Note: the PDK is modified. The flow below ran on ASAP7 with modified .lib files, in which the cells' delays, pin capacitances and power were randomly rescaled. The results are therefore not those of the original ASAP7. The other PDK files (.lef, .gds, wire RC) are unchanged.

### src/rtl/interrogate_sequencer.sv
// rtl/interrogate_sequencer.sv - ISS interrogate scheduler sharing one resolver-to-digital converter across CDU channels
module interrogate_sequencer #(
    parameter int NCH       = 5,
    parameter int SELW      = 3,
    parameter int DELAY_CYC = 16,
    parameter int PULSE_CYC = 1,
    parameter int SLOT_TMO  = 8
) (
    input  logic            CLOCKH,
    input  logic            rst_n,
    input  logic            UREF1H,
    input  logic [NCH-1:0]  CHEN,
    input  logic            CONV_ACK,
    output logic            ISSIHI,
    output logic            CONV_REQ,
    output logic [SELW-1:0] CONV_SEL,
    output logic [NCH-1:0]  CHDONE,
    output logic            TIMEOUT,
    output logic            OVERRUN,
    output logic            BUSY
);

    localparam logic [2:0] S_IDLE  = 3'd0;
    localparam logic [2:0] S_DELAY = 3'd1;
    localparam logic [2:0] S_PULSE = 3'd2;
    localparam logic [2:0] S_SCAN  = 3'd3;
    localparam logic [2:0] S_REQ   = 3'd4;
    localparam logic [2:0] S_GAP   = 3'd5;

    localparam logic [7:0]     DLY_LOAD = 8'(DELAY_CYC);
    localparam logic [3:0]     PUL_LOAD = 4'(PULSE_CYC);
    localparam logic [7:0]     TMO_LAST = 8'(SLOT_TMO - 1);
    localparam logic [NCH-1:0] CH_ONE   = NCH'(1);
    localparam logic [SELW:0]  PTR_ONE  = (SELW+1)'(1);

    logic            r_sync1, r_sync2, r_dly;
    logic [2:0]      r_vld;
    logic [2:0]      r_state;
    logic [7:0]      r_dcnt;
    logic [3:0]      r_pcnt;
    logic [7:0]      r_tcnt;
    logic [NCH-1:0]  r_mask;
    logic [SELW:0]   r_ptr;
    logic            r_issihi, r_req, r_timeout, r_overrun, r_busy;
    logic [SELW-1:0] r_sel;
    logic [NCH-1:0]  r_chdone;

    logic            w_edge;
    logic            w_found;
    logic [SELW-1:0] w_idx;
    logic [2:0]      w_nxt;

    // Edge detection is held off until the synchronizer pipeline holds real
    // samples, so a UREF1H level present at reset release is not taken as an edge.
    assign w_edge = r_vld[2] & (r_sync2 ^ r_dly);

    always_comb begin
        w_found = 1'b0;
        w_idx   = '0;
        for (int i = NCH - 1; i >= 0; i--) begin
            if (r_mask[i] && (i >= int'(r_ptr))) begin
                w_found = 1'b1;
                w_idx   = SELW'(i);
            end
        end
    end

    always_comb begin
        w_nxt = r_state;
        if (w_edge) begin
            w_nxt = S_DELAY;
        end else begin
            case (r_state)
                S_DELAY: if (r_dcnt == 8'd2) w_nxt = S_PULSE;
                S_PULSE: if (r_pcnt == 4'd1) w_nxt = S_SCAN;
                S_SCAN:  w_nxt = w_found ? S_REQ : S_IDLE;
                S_REQ:   if (CONV_ACK || (r_tcnt == TMO_LAST)) w_nxt = S_GAP;
                S_GAP:   w_nxt = S_SCAN;
                default: w_nxt = S_IDLE;
            endcase
        end
    end

    always_ff @(posedge CLOCKH or negedge rst_n) begin
        if (!rst_n) begin
            r_sync1   <= 1'b0;
            r_sync2   <= 1'b0;
            r_dly     <= 1'b0;
            r_vld     <= '0;
            r_state   <= S_IDLE;
            r_dcnt    <= '0;
            r_pcnt    <= '0;
            r_tcnt    <= '0;
            r_mask    <= '0;
            r_ptr     <= '0;
            r_issihi  <= 1'b0;
            r_req     <= 1'b0;
            r_sel     <= '0;
            r_chdone  <= '0;
            r_timeout <= 1'b0;
            r_overrun <= 1'b0;
            r_busy    <= 1'b0;
        end else begin
            r_sync1   <= UREF1H;
            r_sync2   <= r_sync1;
            r_dly     <= r_sync2;
            r_vld     <= {r_vld[1:0], 1'b1};
            r_state   <= w_nxt;
            r_issihi  <= (w_nxt == S_PULSE);
            r_req     <= (w_nxt == S_REQ);
            r_busy    <= (w_nxt != S_IDLE) || (r_state != S_IDLE);
            r_chdone  <= '0;
            r_timeout <= 1'b0;
            r_overrun <= w_edge && (r_state != S_IDLE);
            if (w_edge) begin
                r_dcnt <= DLY_LOAD;
            end else begin
                case (r_state)
                    S_DELAY: begin
                        r_dcnt <= r_dcnt - 8'd1;
                        r_pcnt <= PUL_LOAD;
                    end
                    S_PULSE: begin
                        r_pcnt <= r_pcnt - 4'd1;
                        if (r_pcnt == 4'd1) begin
                            r_mask <= CHEN;
                            r_ptr  <= '0;
                        end
                    end
                    S_SCAN: begin
                        if (w_found) begin
                            r_sel  <= w_idx;
                            r_mask <= r_mask & ~(CH_ONE << w_idx);
                            r_ptr  <= {1'b0, w_idx} + PTR_ONE;
                            r_tcnt <= '0;
                        end
                    end
                    S_REQ: begin
                        if (CONV_ACK)
                            r_chdone <= CH_ONE << r_sel;
                        else if (r_tcnt == TMO_LAST)
                            r_timeout <= 1'b1;
                        else
                            r_tcnt <= r_tcnt + 8'd1;
                    end
                    default: ;
                endcase
            end
        end
    end

    assign ISSIHI   = r_issihi;
    assign CONV_REQ = r_req;
    assign CONV_SEL = r_sel;
    assign CHDONE   = r_chdone;
    assign TIMEOUT  = r_timeout;
    assign OVERRUN  = r_overrun;
    assign BUSY     = r_busy;

endmodule

### config.mk
export PLATFORM = asap7
export DESIGN_NAME = interrogate_sequencer
export DESIGN_NICKNAME = d
export VERILOG_FILES = /design/src/rtl/interrogate_sequencer.sv
export SDC_FILE = /design/constraint.sdc
export NUM_CORES = 1
export LEC_CHECK = 0
export ABC_AREA = 1
export BUFFER_PORTS_ARGS = -buffer_cell BUFx2_ASAP7_75t_R
export CAP_MARGIN = 25
export CORE_UTILIZATION = 45
export CORNER = TC
export DETAILED_ROUTE_END_ITERATION = 7
export HOLD_SLACK_MARGIN = 5.0
export SLEW_MARGIN = 25
export SYNTH_ARGS = -nofsm -noshare
export SYNTH_HDL_FRONTEND = slang
export SYNTH_SLANG_ARGS = --single-unit
export TC_NLDM_LIB_FILES = /design/modified/asap7sc7p5t_AO_RVT_TT_nldm_211120.lib /design/modified/asap7sc7p5t_INVBUF_RVT_TT_nldm_220122.lib /design/modified/asap7sc7p5t_OA_RVT_TT_nldm_211120.lib /design/modified/asap7sc7p5t_SIMPLE_RVT_TT_nldm_211120.lib /design/modified/asap7sc7p5t_SEQ_RVT_TT_nldm_220123.lib
### constraint.sdc
# times in ps, capacitances in fF
create_clock -name CLOCKH -period 726 [get_ports CLOCKH]
set_clock_uncertainty 20 [all_clocks]
set_input_delay 108.9 -clock CLOCKH [delete_from_list [all_inputs] [get_ports CLOCKH]]
set_output_delay 108.9 -clock CLOCKH [all_outputs]
set_load 3 [all_outputs]
### asap7_excerpts/config.mk
# From asap7/config.mk (excerpt)
# A value set with ?= is a default, which the design's own settings replace.
export DONT_USE_CELLS          = *x1p*_ASAP7* *xp*_ASAP7*
export DONT_USE_CELLS          += SDF* ICG*
export MIN_ROUTING_LAYER       ?= M2
export MIN_CLK_ROUTING_LAYER   ?= M4
export MAX_ROUTING_LAYER       ?= M7
### asap7_excerpts/tech.lef
# From asap7/lef/asap7_tech_1x_201209.lef (excerpt)
LAYER M2
  TYPE ROUTING ;
  DIRECTION HORIZONTAL ;
  WIDTH 0.018 ;
  PITCH 0.045 0.036 ;
END M2
LAYER M3
  TYPE ROUTING ;
  DIRECTION VERTICAL ;
  PITCH 0.036 ;
  WIDTH 0.018 ;
END M3
LAYER M4
  TYPE ROUTING ;
  DIRECTION HORIZONTAL ;
  PITCH 0.048 ;
  WIDTH 0.024 ;
END M4
LAYER M5
  TYPE ROUTING ;
  DIRECTION VERTICAL ;
  PITCH 0.048 ;
  WIDTH 0.024 ;
END M5
LAYER M6
  TYPE ROUTING ;
  DIRECTION HORIZONTAL ;
  PITCH 0.064 ;
  WIDTH 0.032 ;
END M6
LAYER M7
  TYPE ROUTING ;
  DIRECTION VERTICAL ;
  PITCH 0.064 ;
  WIDTH 0.032 ;
  TYPE ROUTING ;
  DIRECTION VERTICAL ;
END M7
# From asap7/lef/asap7sc7p5t_28_R_1x_220121a.lef (excerpt)
SITE asap7sc7p5t
  CLASS CORE ;
  SIZE 0.054 BY 0.270 ;
END asap7sc7p5t
### asap7_excerpts/setRC.tcl
# From asap7/setRC.tcl (excerpt)
# Resistance in kohm and capacitance in fF, per um of wire. Final timing uses extracted values instead.
set_layer_rc -layer M2 -resistance 4.62311E-02 -capacitance 1.84542E-01
set_layer_rc -layer M3 -resistance 3.63251E-02 -capacitance 1.53955E-01
set_layer_rc -layer M4 -resistance 2.03083E-02 -capacitance 1.89434E-01
set_layer_rc -layer M5 -resistance 1.93005E-02 -capacitance 1.71593E-01
set_layer_rc -layer M6 -resistance 1.18619E-02 -capacitance 1.76146E-01
set_layer_rc -layer M7 -resistance 1.25311E-02 -capacitance 1.47030E-01
set_wire_rc -signal -resistance 3.23151E-02 -capacitance 1.73323E-01
set_wire_rc -clock -resistance 5.13971E-02 -capacitance 1.44549E-01
### asap7_excerpts/modified/cells.lib
/* modified .lib: these are not the original PDK's values */
/* Excerpt of the modified library that the flow read. It holds, for a selection of cell families,
   the type with the most instances after synthesis. It also covers part of the worst setup path
   after layout. Delay tables are given for some arcs of that path, cut to the rows and columns near
   its slews and loads. Of an arc's conditions, only those that set its delay on the path are kept.
   Further tables are examples, with their first few index points only. All files have the units and
   conditions of the first. Other cells, attributes and tables are omitted. */
/* /design/modified/asap7sc7p5t_AO_RVT_TT_nldm_211120.lib (modified) */
library (asap7sc7p5t_AO_RVT_TT_nldm_211120) {
  delay_model : table_lookup;
  capacitive_load_unit (1,ff);
  leakage_power_unit : "1pW";
  time_unit : "1ps";
  voltage_unit : "1V";
  input_threshold_pct_fall : 50;
  input_threshold_pct_rise : 50;
  nom_voltage : 0.7;
  output_threshold_pct_fall : 50;
  output_threshold_pct_rise : 50;
  slew_lower_threshold_pct_fall : 10;
  slew_lower_threshold_pct_rise : 10;
  slew_upper_threshold_pct_fall : 90;
  slew_upper_threshold_pct_rise : 90;
  lu_table_template (delay_template_7x7_x1) {
    variable_1 : input_net_transition;
    variable_2 : total_output_net_capacitance;
  }
  cell (AO21x1_ASAP7_75t_R) {
    area : 0.08748;
    leakage_power () {
      value : 128.613;
    }
    pin (Y) {
      direction : output;
      function : "(A1 * A2) + (B)";
      max_capacitance : 46.08;
      timing () {
        related_pin : "A1";
        timing_sense : positive_unate;
        timing_type : combinational;
        cell_rise (delay_template_7x7_x1) {
          index_1 ("5, 10, 20");
          index_2 ("0.72, 1.44, 2.88");
          values ( \
            "23.7282, 28.3854, 36.8481", \
            "25.3048, 29.9598, 38.4147", \
            "28.201, 32.8609, 41.333" \
          );
        }
      }
    }
    pin (A1) {
      direction : input;
      capacitance : 0.594947;
    }
    pin (A2) {
      direction : input;
      capacitance : 0.609921;
    }
    pin (B) {
      direction : input;
      capacitance : 0.610689;
    }
  }
}
/* /design/modified/asap7sc7p5t_INVBUF_RVT_TT_nldm_220122.lib (modified) */
library (asap7sc7p5t_INVBUF_RVT_TT_nldm_211120) {
  lu_table_template (delay_template_7x7_x1) {
    variable_1 : input_net_transition;
    variable_2 : total_output_net_capacitance;
  }
  cell (BUFx6f_ASAP7_75t_R) {
    area : 0.1458;
    leakage_power () {
      value : 331.51;
    }
    pin (Y) {
      direction : output;
      function : "A";
      max_capacitance : 184.32;
      timing () {
        related_pin : "A";
        timing_sense : positive_unate;
        timing_type : combinational;
        cell_rise (delay_template_7x7_x1) {
          index_1 ("5, 10, 20");
          index_2 ("2.88, 5.76");
          values ( \
            "22.6209, 26.35", \
            "25.2866, 29.0081", \
            "30.3773, 34.0836" \
          );
        }
      }
    }
    pin (A) {
      direction : input;
      capacitance : 0.92621;
    }
  }
  cell (INVx1_ASAP7_75t_R) {
    area : 0.04374;
    leakage_power () {
      value : 58.321;
    }
    pin (Y) {
      direction : output;
      function : "!A";
      max_capacitance : 46.08;
    }
    pin (A) {
      direction : input;
      capacitance : 0.595131;
    }
  }
  cell (INVx3_ASAP7_75t_R) {
    area : 0.0729;
    pin (Y) {
      direction : output;
      function : "!A";
      max_capacitance : 92.16;
      timing () {
        related_pin : "A";
        timing_sense : negative_unate;
        timing_type : combinational;
        cell_rise (delay_template_7x7_x1) {
          index_1 ("80, 160");
          index_2 ("5.76, 11.52");
          values ( \
            "56.7178, 79.4639", \
            "77.4011, 108.84" \
          );
        }
      }
    }
    pin (A) {
      direction : input;
      capacitance : 1.69619;
    }
  }
}
/* /design/modified/asap7sc7p5t_OA_RVT_TT_nldm_211120.lib (modified) */
library (asap7sc7p5t_OA_RVT_TT_nldm_211120) {
  lu_table_template (delay_template_7x7_x1) {
    variable_1 : input_net_transition;
    variable_2 : total_output_net_capacitance;
  }
  cell (OAI21x1_ASAP7_75t_R) {
    area : 0.11664;
    leakage_power () {
      value : 127.477;
    }
    pin (Y) {
      direction : output;
      function : "(!A1 * !A2) + (!B)";
      max_capacitance : 46.08;
      timing () {
        related_pin : "B";
        timing_sense : negative_unate;
        timing_type : combinational;
        when : "(!A1 * A2)";
        cell_fall (delay_template_7x7_x1) {
          index_1 ("80, 160");
          index_2 ("2.88, 5.76");
          values ( \
            "45.1859, 61.9022", \
            "59.063, 81.623" \
          );
        }
      }
    }
    pin (A1) {
      direction : input;
      capacitance : 0.956664;
    }
    pin (A2) {
      direction : input;
      capacitance : 0.819147;
    }
    pin (B) {
      direction : input;
      capacitance : 1.07559;
    }
  }
}
/* /design/modified/asap7sc7p5t_SIMPLE_RVT_TT_nldm_211120.lib (modified) */
library (asap7sc7p5t_SIMPLE_RVT_TT_nldm_211120) {
  lu_table_template (delay_template_7x7_x1) {
    variable_1 : input_net_transition;
    variable_2 : total_output_net_capacitance;
  }
  power_lut_template (power_template_7x7_x1) {
    variable_1 : input_transition_time;
    variable_2 : total_output_net_capacitance;
  }
  cell (AND3x1_ASAP7_75t_R) {
    area : 0.08748;
    leakage_power () {
      value : 123.935;
    }
    pin (Y) {
      direction : output;
      function : "(A * B * C)";
      max_capacitance : 46.08;
      timing () {
        related_pin : "A";
        timing_sense : positive_unate;
        timing_type : combinational;
        cell_rise (delay_template_7x7_x1) {
          index_1 ("5, 10");
          index_2 ("0.72, 1.44, 2.88");
          values ( \
            "30.4454, 35.703, 44.6943", \
            "32.2466, 37.5699, 46.458" \
          );
        }
      }
    }
    pin (A) {
      direction : input;
      capacitance : 0.60155;
    }
    pin (B) {
      direction : input;
      capacitance : 0.564075;
    }
    pin (C) {
      direction : input;
      capacitance : 0.563336;
    }
  }
  cell (NAND2x1_ASAP7_75t_R) {
    area : 0.08748;
    leakage_power () {
      value : 65.6896;
    }
    pin (Y) {
      direction : output;
      function : "(!A) + (!B)";
      max_capacitance : 46.08;
      timing () {
        related_pin : "A";
        timing_sense : negative_unate;
        timing_type : combinational;
        cell_rise (delay_template_7x7_x1) {
          index_1 ("20, 40");
          index_2 ("0.72, 1.44, 2.88");
          values ( \
            "19.8459, 23.6307, 30.981", \
            "26.8777, 31.9036, 40.503" \
          );
        }
      }
      timing () {
        related_pin : "B";
        timing_sense : negative_unate;
        timing_type : combinational;
        cell_fall (delay_template_7x7_x1) {
          index_1 ("20, 40, 80, 160");
          index_2 ("0.72, 1.44");
          values ( \
            "12.8719, 16.5171", \
            "16.2587, 21.293", \
            "20.1362, 26.9488", \
            "24.2805, 33.542" \
          );
        }
      }
      internal_power () {
        related_pin : "B";
        rise_power (power_template_7x7_x1) {
          index_1 ("5, 10, 20");
          index_2 ("0.72, 1.44");
          values ( \
            "0.234613, 0.243946", \
            "0.225383, 0.232695", \
            "0.216252, 0.221816" \
          );
        }
      }
    }
    pin (A) {
      direction : input;
      capacitance : 0.792146;
    }
    pin (B) {
      direction : input;
      capacitance : 0.792265;
    }
  }
  cell (NOR2x1_ASAP7_75t_R) {
    area : 0.08748;
    leakage_power () {
      value : 108.323;
    }
    pin (Y) {
      direction : output;
      function : "(!A * !B)";
      max_capacitance : 46.08;
      timing () {
        related_pin : "B";
        timing_sense : negative_unate;
        timing_type : combinational;
        cell_fall (delay_template_7x7_x1) {
          index_1 ("20, 40");
          index_2 ("11.52, 23.04");
          values ( \
            "51.3802, 91.2078", \
            "58.9232, 98.9864" \
          );
        }
      }
      internal_power () {
        related_pin : "B";
        rise_power (power_template_7x7_x1) {
          index_1 ("5, 10");
          index_2 ("0.72, 1.44, 2.88");
          values ( \
            "0.289663, 0.29534, 0.299419", \
            "0.280479, 0.289215, 0.291638" \
          );
        }
      }
    }
    pin (A) {
      direction : input;
      capacitance : 0.89121;
    }
    pin (B) {
      direction : input;
      capacitance : 0.90529;
    }
  }
  cell (OR3x1_ASAP7_75t_R) {
    area : 0.08748;
    leakage_power () {
      value : 73.102;
    }
    pin (Y) {
      direction : output;
      function : "(A) + (B) + (C)";
      max_capacitance : 46.08;
      timing () {
        related_pin : "A";
        timing_sense : positive_unate;
        timing_type : combinational;
        cell_rise (delay_template_7x7_x1) {
          index_1 ("5, 10, 20");
          index_2 ("0.72, 1.44");
          values ( \
            "18.2274, 22.42", \
            "20.5231, 24.7078", \
            "24.4619, 28.6567" \
          );
        }
      }
    }
    pin (A) {
      direction : input;
      capacitance : 0.461377;
    }
    pin (B) {
      direction : input;
      capacitance : 0.431388;
    }
    pin (C) {
      direction : input;
      capacitance : 0.431611;
    }
  }
  cell (TIEHIx1_ASAP7_75t_R) {
    area : 0.04374;
    leakage_power () {
      value : 0.903138;
    }
    pin (H) {
      direction : output;
      function : "1";
    }
  }
  cell (XOR2x2_ASAP7_75t_R) {
    area : 0.16038;
    leakage_power () {
      value : 263.225;
    }
    pin (Y) {
      direction : output;
      function : "(A * !B) + (!A * B)";
      max_capacitance : 92.16;
      timing () {
        related_pin : "A";
        timing_sense : positive_unate;
        timing_type : combinational;
        when : "!B";
        cell_rise (delay_template_7x7_x1) {
          index_1 ("5, 10, 20");
          index_2 ("1.44, 2.88");
          values ( \
            "38.9715, 45.5809", \
            "41.0123, 47.6172", \
            "44.7965, 51.3705" \
          );
        }
      }
    }
    pin (A) {
      direction : input;
      capacitance : 0.90242;
    }
    pin (B) {
      direction : input;
      capacitance : 0.95259;
    }
  }
}
/* /design/modified/asap7sc7p5t_SEQ_RVT_TT_nldm_220123.lib (modified) */
library (asap7sc7p5t_SEQ_RVT_TT_nldm_220123) {
  lu_table_template (delay_template_7x7) {
    variable_1 : input_net_transition;
    variable_2 : total_output_net_capacitance;
  }
  power_lut_template (passive_power_template_7x1) {
    variable_1 : input_transition_time;
  }
  cell (DFFASRHQNx1_ASAP7_75t_R) {
    area : 0.37908;
    leakage_power () {
      value : 210.645;
    }
    pin (QN) {
      direction : output;
      function : "IQN";
      max_capacitance : 46.08;
      timing () {
        related_pin : "CLK";
        timing_sense : non_unate;
        timing_type : rising_edge;
        cell_rise (delay_template_7x7) {
          index_1 ("20, 40, 80, 160");
          index_2 ("1.44, 2.88");
          values ( \
            "68.9565, 78.5052", \
            "75.1873, 84.7482", \
            "84.0381, 93.599", \
            "96.0608, 105.621" \
          );
        }
      }
    }
    pin (CLK) {
      direction : input;
      capacitance : 0.467528;
      internal_power () {
        when : "(!D * !RESETN * !SETN * !QN)";
        rise_power (passive_power_template_7x1) {
          index_1 ("5, 10");
          values ( \
            "0.232302, 0.229774" \
          );
        }
      }
    }
    pin (D) {
      direction : input;
      capacitance : 0.567296;
    }
    pin (RESETN) {
      direction : input;
      capacitance : 0.747188;
    }
    pin (SETN) {
      direction : input;
      capacitance : 1.09024;
    }
    ff (IQN,IQNN) {
      clear : "!SETN";
      clocked_on : "CLK";
      next_state : "!D";
      preset : "!RESETN";
    }
  }
}
# results with the modified .lib
=== Word level (Yosys, flattened, before mapping) ===
Index checks and enable logic that the tools add are counted.

* Add/sub/neg operators: 4
* Multiplexer cells: 36
* Equal/unequal tests: 14
* Order comparisons: 5
* Reductions and logical operators: 18
* Bitwise logic cells: 5
* Shift operators: 2

{| class="wikitable"
|+ Operators with widths
! kind !! count
|-
| 2-to-1 mux 8 bit || 5
|-
| 2-to-1 mux 3 bit || 10
|-
| 2-to-1 mux 5 bit || 5
|-
| case mux 4 bit (2 select lines) || 2
|-
| case mux 8 bit (2 select lines) || 1
|-
| case mux 3 bit (5 select lines) || 1
|-
| case mux 5 bit (2 select lines) || 1
|-
| left shift 1 x 3 -> 5 bit, first input constant || 2
|-
| equality test 3 x 2 -> 1 bit, second input constant || 3
|-
| equality test 3 bit, second input constant || 3
|-
| 2-to-1 mux 1 bit || 9
|-
| adder 8 x 1 -> 8 bit, second input constant || 1
|-
| equality test 8 x 2 -> 1 bit, second input constant || 1
|-
| equality test 8 x 3 -> 1 bit, second input constant || 1
|-
| greater-or-equal comparator 1 x 4 -> 1 bit, first input constant || 2
|-
| greater-or-equal comparator 2 x 4 -> 1 bit, first input constant || 2
|-
| 2-to-1 mux 4 bit || 2
|-
| inequality test 2 bit, second input constant || 4
|-
| nonzero test 2 bit || 4
|-
| subtractor 8 x 1 -> 8 bit, second input constant || 1
|-
| logical AND 1 bit || 6
|-
| nonzero test 3 bit || 2
|-
| AND 5 bit || 1
|-
| NOT 5 bit || 1
|-
| 13 further kinds || 14
|}

* Input port bits: 9
* Register bits after elaboration: 51
* Logic and storage cells: 101
* Output and inout port bits: 13

=== Longest topological paths before layout ===
* Depth after elaboration: 12
* Mapped depth: 11
* Mapped depth without buffers: 10

=== Least setup slack after synthesis ===
No wires, ideal clock.

* Path kind: reg2reg
* From: register r_state[1]
* To: register r_tcnt[7]
* Arrival time: 349.5 ps
* Path buffers: 0
* Period minus slack after synthesis: 400.9 ps
* Required time: 674.5 ps
* Stages on the path, launching flop included: 10
* Setup time: 31.5 ps
* Path slack: 325.1 ps
* Path through: DFFASRHQNx1 -> INVx2 -> NAND2x2 -> NOR2x2 -> INVx3 -> NAND2x1 -> OAI21x1 -> NAND3x1 -> OAI21x1 -> NAND2x1

* Longest elaborated chain between the ends: 3
* Elaborated cells between the ends (all ways): 8
* Classes of those cells: 5 x eq/ne; 1 x mux; 2 x reduce/logical

{| class="wikitable"
|+ RTL lines
! item !! line !! RTL
|-
| start, declared || 38 || <nowiki>logic [2:0] r_state;</nowiki>
|-
| start signal, assigned || 108 || <nowiki>r_state <= w_nxt;</nowiki>
|-
| equality test 3 bit / equality test 3 x 2 -> 1 bit (equally long branches) || 118 || <nowiki>case (r_state)</nowiki>
|-
| inequality test 2 bit (no line) / nonzero test 2 bit (equally long branches) || -- ||
|-
| AND reduction 5 bit (no line) || -- ||
|-
| end signal, assigned || 144 || <nowiki>r_tcnt <= r_tcnt + 8'd1;</nowiki>
|-
| end, declared || 41 || <nowiki>logic [7:0] r_tcnt;</nowiki>
|}

Parallel ways exist; a longest one is shown, timed or not.
A chain may end at the register's enable or synchronous reset.

=== Worst setup path after layout ===
* From: register r_sync2
* To: register r_tcnt[7]

* Longest elaborated chain between the ends: 4

{| class="wikitable"
|+ RTL lines
! item !! line !! RTL
|-
| start, declared || 36 || <nowiki>logic r_sync1, r_sync2, r_dly;</nowiki>
|-
| start signal, assigned || 105 || <nowiki>r_sync2 <= r_sync1;</nowiki>
|-
| XOR 1 bit || 55 || <nowiki>assign w_edge = r_vld[2] & (r_sync2 ^ r_dly);</nowiki>
|-
| AND 1 bit || 55 ||
|-
| NOT 1 bit (no line) || -- ||
|-
| AND reduction 5 bit (no line) || -- ||
|}

No other way between the ends.

=== The excerpt's cells in the synthesized netlist ===
{| class="wikitable"
|+ Cells by type
! library cell !! count !! total area (um2)
|-
| NOR2x1 || 68 || 5.949
|-
| INVx1 || 57 || 2.493
|-
| DFFASRHQNx1 || 50 || 18.954
|-
| NAND2x1 || 40 || 3.499
|-
| OAI21x1 || 26 || 3.033
|-
| AND3x1 || 11 || 0.962
|-
| AO21x1 || 11 || 0.962
|-
| XOR2x2 || 5 || 0.802
|-
| INVx3 || 5 || 0.364
|-
| OR3x1 || 3 || 0.262
|-
| BUFx6f || 2 || 0.292
|-
| TIEHIx1 || 1 || 0.044
|-
| types not in the excerpt (17) || 55 || 7.261
|-
| total || 334 || 44.877
|}

=== Cell delays on the worst setup path of the routed design ===
Loads are pin plus wire capacitance. Wire resistance can move a delay away from a plain table lookup.

* Path kind: reg2reg
* Launch clock arrival: 89.5 ps

{| class="wikitable"
|+ Arcs
! library cell !! arc !! transitions !! input wire delay (ps) !! input slew (ps) !! load (fF) !! arc delay (ps) !! arrival at the output (ps)
|-
| DFFASRHQNx1 || CLK->QN || rise->rise || 0.0 || 75.0 || 2.62 || 90.6 || 180.1
|-
| NAND2x1 || B->Y || rise->fall || 0.2 || 42.0 || 0.91 || 17.8 || 198.2
|-
| NAND2x1 || B->Y || fall->rise || 0.1 || 20.4 || 1.07 || 19.0 || 217.2
|-
| NOR2x1 || B->Y || rise->fall || 0.1 || 22.6 || 12.30 || 52.4 || 269.8
|-
| INVx3 || A->Y || fall->rise || 3.7 || 103.3 || 10.37 || 82.1 || 355.6
|-
| OAI21x1 || B->Y || rise->fall || 1.7 || 106.2 || 4.47 || 59.8 || 417.2
|-
| NAND3x1 || A->Y || fall->rise || 0.4 || 73.9 || 8.61 || 83.3 || 500.9
|-
| OAI21x1 || A2->Y || rise->fall || 1.7 || 116.1 || 0.78 || 28.0 || 530.5
|-
| NAND2x1 || A->Y || fall->rise || 0.0 || 33.1 || 0.68 || 24.2 || 554.7
|}

* Arrival time: 554.8 ps
* Required time: 772.8 ps
* Path slack: 218.0 ps

# results with the modified .lib
==> flow_summary.json <==
{
  "die_h_um": 11.99,
  "synth_async_sr_flop_share_pct": 100.0,
  "slew_headroom_pct": 56.62,
  "hold_viol_final": 0,
  "leakage_nw": 32.63,
  "track_usage_pct": 6.177,
  "first_pass_iters": 2,
  "nets": 420,
  "synth-seq-cells": 50,
  "h-tree-depth": 2,
  "synth_warnings": 1,
  "cts_max_path_buffers": 2,
  "yosysMostFrequentCell": "NOR2x1",
  "whs_ps": 11.49,
  "dpl_cell_area_um2": 50.21,
  "place.gp.congestion": 0.5307,
  "period_share_pct": 69.97,
  "max_freq_ghz": 1.968,
  "finalCriticalPeriod_ps": 508.0,
  "wl_um": 701,
  "wl_per_cell_um": 1.448,
  "cts-resized-gates": 0,
  "arrival_ps": 555,
  "synth_xor_area_share_pct": 1.787,
  "syn-cell-area_um2": 44.88,
  "synth_cells": 334,
  "die_area_um2": 143.7,
  "areaGrowthSynthToFinish_pct": 15.66,
  "rsz0062_at_grt": "no",
  "grt_pass1_wl_mm": 1.196,
  "grt_max_degree": 51,
  "grt-ovfl-total": 0,
  "die_x_um": 11.99,
  "synthSimpleGateAreaFrac_pct": 34.41,
  "yosysTopAreaCell": "DFFASRHQNx1",
  "hp-class": "input port to async pin",
  "core_um2": 96.58,
  "root_buffer": "BUFx2",
  "synth_comb_area_leader": "simple AND/OR/NAND/NOR gates",
  "synth_compound_area_share_pct": 13.19,
  "yosysSeqAreaShare_pct": 42.24,
  "initial_core_util_pct": 46.47,
  "crit_type": "flip-flop to flip-flop",
  "cts_tree": "built",
  "setup_tns_ps": 0,
  "tightest_slew_ps": 138.8,
  "crit_path_end_kind": "flip-flop",
  "status": "finished, final reports clean",
  "synth.distinct_cells": 29,
  "synth_top_area_share_pct": 42.24,
  "vdd_ir_drop_max_v": 0.002622,
  "crit_fanout": 11,
  "drv_cap": 0,
  "rows": 36,
  "drt_iter0_drc": 33,
  "finalSetupViolCount": 0,
  "cts.sinks": 50,
  "io_pins": 22,
  "ant_nets": 0,
  "postCtsSetupBuffers": 0,
  "netlist_top_cells_area": "DFFASRHQNx1 42%, NOR2x1 13%, NAND2x1 7.8%",
  "power_density_nw_per_um2": 5542,
  "avgSynthCellArea_um2": 0.1344,
  "via_per_inst": 5.773,
  "synthAdderAreaFrac_pct": 0,
  "clock_latency_ps": 91,
  "synth_ff_type": "DFFASRHQNx1",
  "drc": 0,
  "critical_path.startpoint_type": "flip-flop",
  "hpwl_um": 536.8,
  "grt_pass1_vias": 2576,
  "drive_above_1_share_pct": 15.53,
  "design_area_um2": 51.90,
  "cts_buffers": 5,
  "vias": 2794,
  "antenna-diode-count": 0,
  "clk_pin_slew_worst_paths_ps": 75,
  "synth_commonest_cells": "68 x NOR2x1, 57 x INVx1, 50 x DFFASRHQNx1, 40 x NAND2x1, 26 x OAI21x1",
  "worstPathRequired_ps": 773,
  "slew_viol_final": 0,
  "port_buffers": 21
}
worst max-delay path: stages (launching register included):
cell	delay [ps]
DFFASRHQNx1	91
NAND2x1	18
NAND2x1	19
NOR2x1	52
INVx3	82
OAI21x1	60
NAND3x1	83
OAI21x1	28
NAND2x1	24
registers in the layout, summed over array words and instances, names as in the netlist:
register  flops
ISSIHI        1
r_tcnt        8
r_ptr         3
r_dcnt        8
CHDONE        5
r_sync1       1
r_dly         1
CONV_REQ      1
r_mask        5
BUSY          1
r_vld         3
TIMEOUT       1
r_sync2       1
CONV_SEL      3
r_state       3
r_pcnt        4
OVERRUN       1
per-layer routing:
| metal | global-route usage [%] | up-vias | wire, um | part of all wire [%] |
|---|---|---|---|---|
| M7 | 0 | - | 0 | 0 |
| M2 | 14.68 | 1566 | 291 | 42 |
| M4 | 1.385 | 20 | 37 | 5.3 |
| M1 | - | 1129 | - | - |
| M3 | 12.47 | 79 | 355 | 51 |
| M5 | 1.571 | 0 | 18 | 2.6 |
| M6 | 0 | 0 | 0 | 0 |
path summary, 6_finish.rpt:
path,from,to,slack [ps],depth (start not counted)
worst max-delay path,r_sync2,r_tcnt[7],218,8
worst min-delay path,rst_n,r_tcnt[5],11,2
worst max register to register,r_sync2,r_tcnt[7],218,8
worst min register to register,r_vld[0],r_vld[1],39,1
max in group asynchronous,rst_n,r_dly,536,4
min in group CLOCKH,UREF1H,r_sync1,19,2
final cells by class:
type	count	area, um2
well taps	72	2.100
inverters	66	3.149
clock buffers	6	0.8019
fillers	528	44.67
multi-input cells	212	22.16
clock inverters	2	0.1750
repair buffers	25	2.333
flip-flops and latches	50	18.95
tie cells	51	2.231
logic make-up after synthesis:
logic type	count (synthesis)
and+or+nand+nor	154
buffers and inverters	71
other	1
AOI/OAI and AO/OA	53
xor gates and xnor gates	5
DFF	50
through the flow:
stage	std cells	setup slack (ps)	util [%]	power (mW)
2_1_floorplan	384	325.1	-	0.2253
4_1_cts	482	214.4	53.08	0.2898
5_1_grt	484	189.2	53.74	0.3027
3_3_place_gp	473	238.2	51.99	0.2408
3_5_place_dp	473	227.4	51.99	0.2416
6_report	484	218.0	53.74	0.2876
repair_timing:
action,4_1_cts,5_1_grt
hold buffers,1,0
setup endpoints to repair,0,0
hold endpoints to repair,1,0
cell usage in the layout (no fill, tap or decap), types with 6 or more instances in the layout:
cell type     n
NOR2x1       68
INVx1        57
TIEHIx1      51
DFFASRHQNx1  50
NAND2x1      40
BUFx2        27
OAI21x1      26
AND3x1       11
AO21x1       11
NAND3x1       9
AOI21x1       7
NOR3x1        6
report_power, final:
part	internal (mW)	switching, mW
sequential	0.0729	0.0183
clock	0.0203	0.0278
combinational	0.0530	0.0952
No activity file was read; power rests on OpenSTA's default activity.
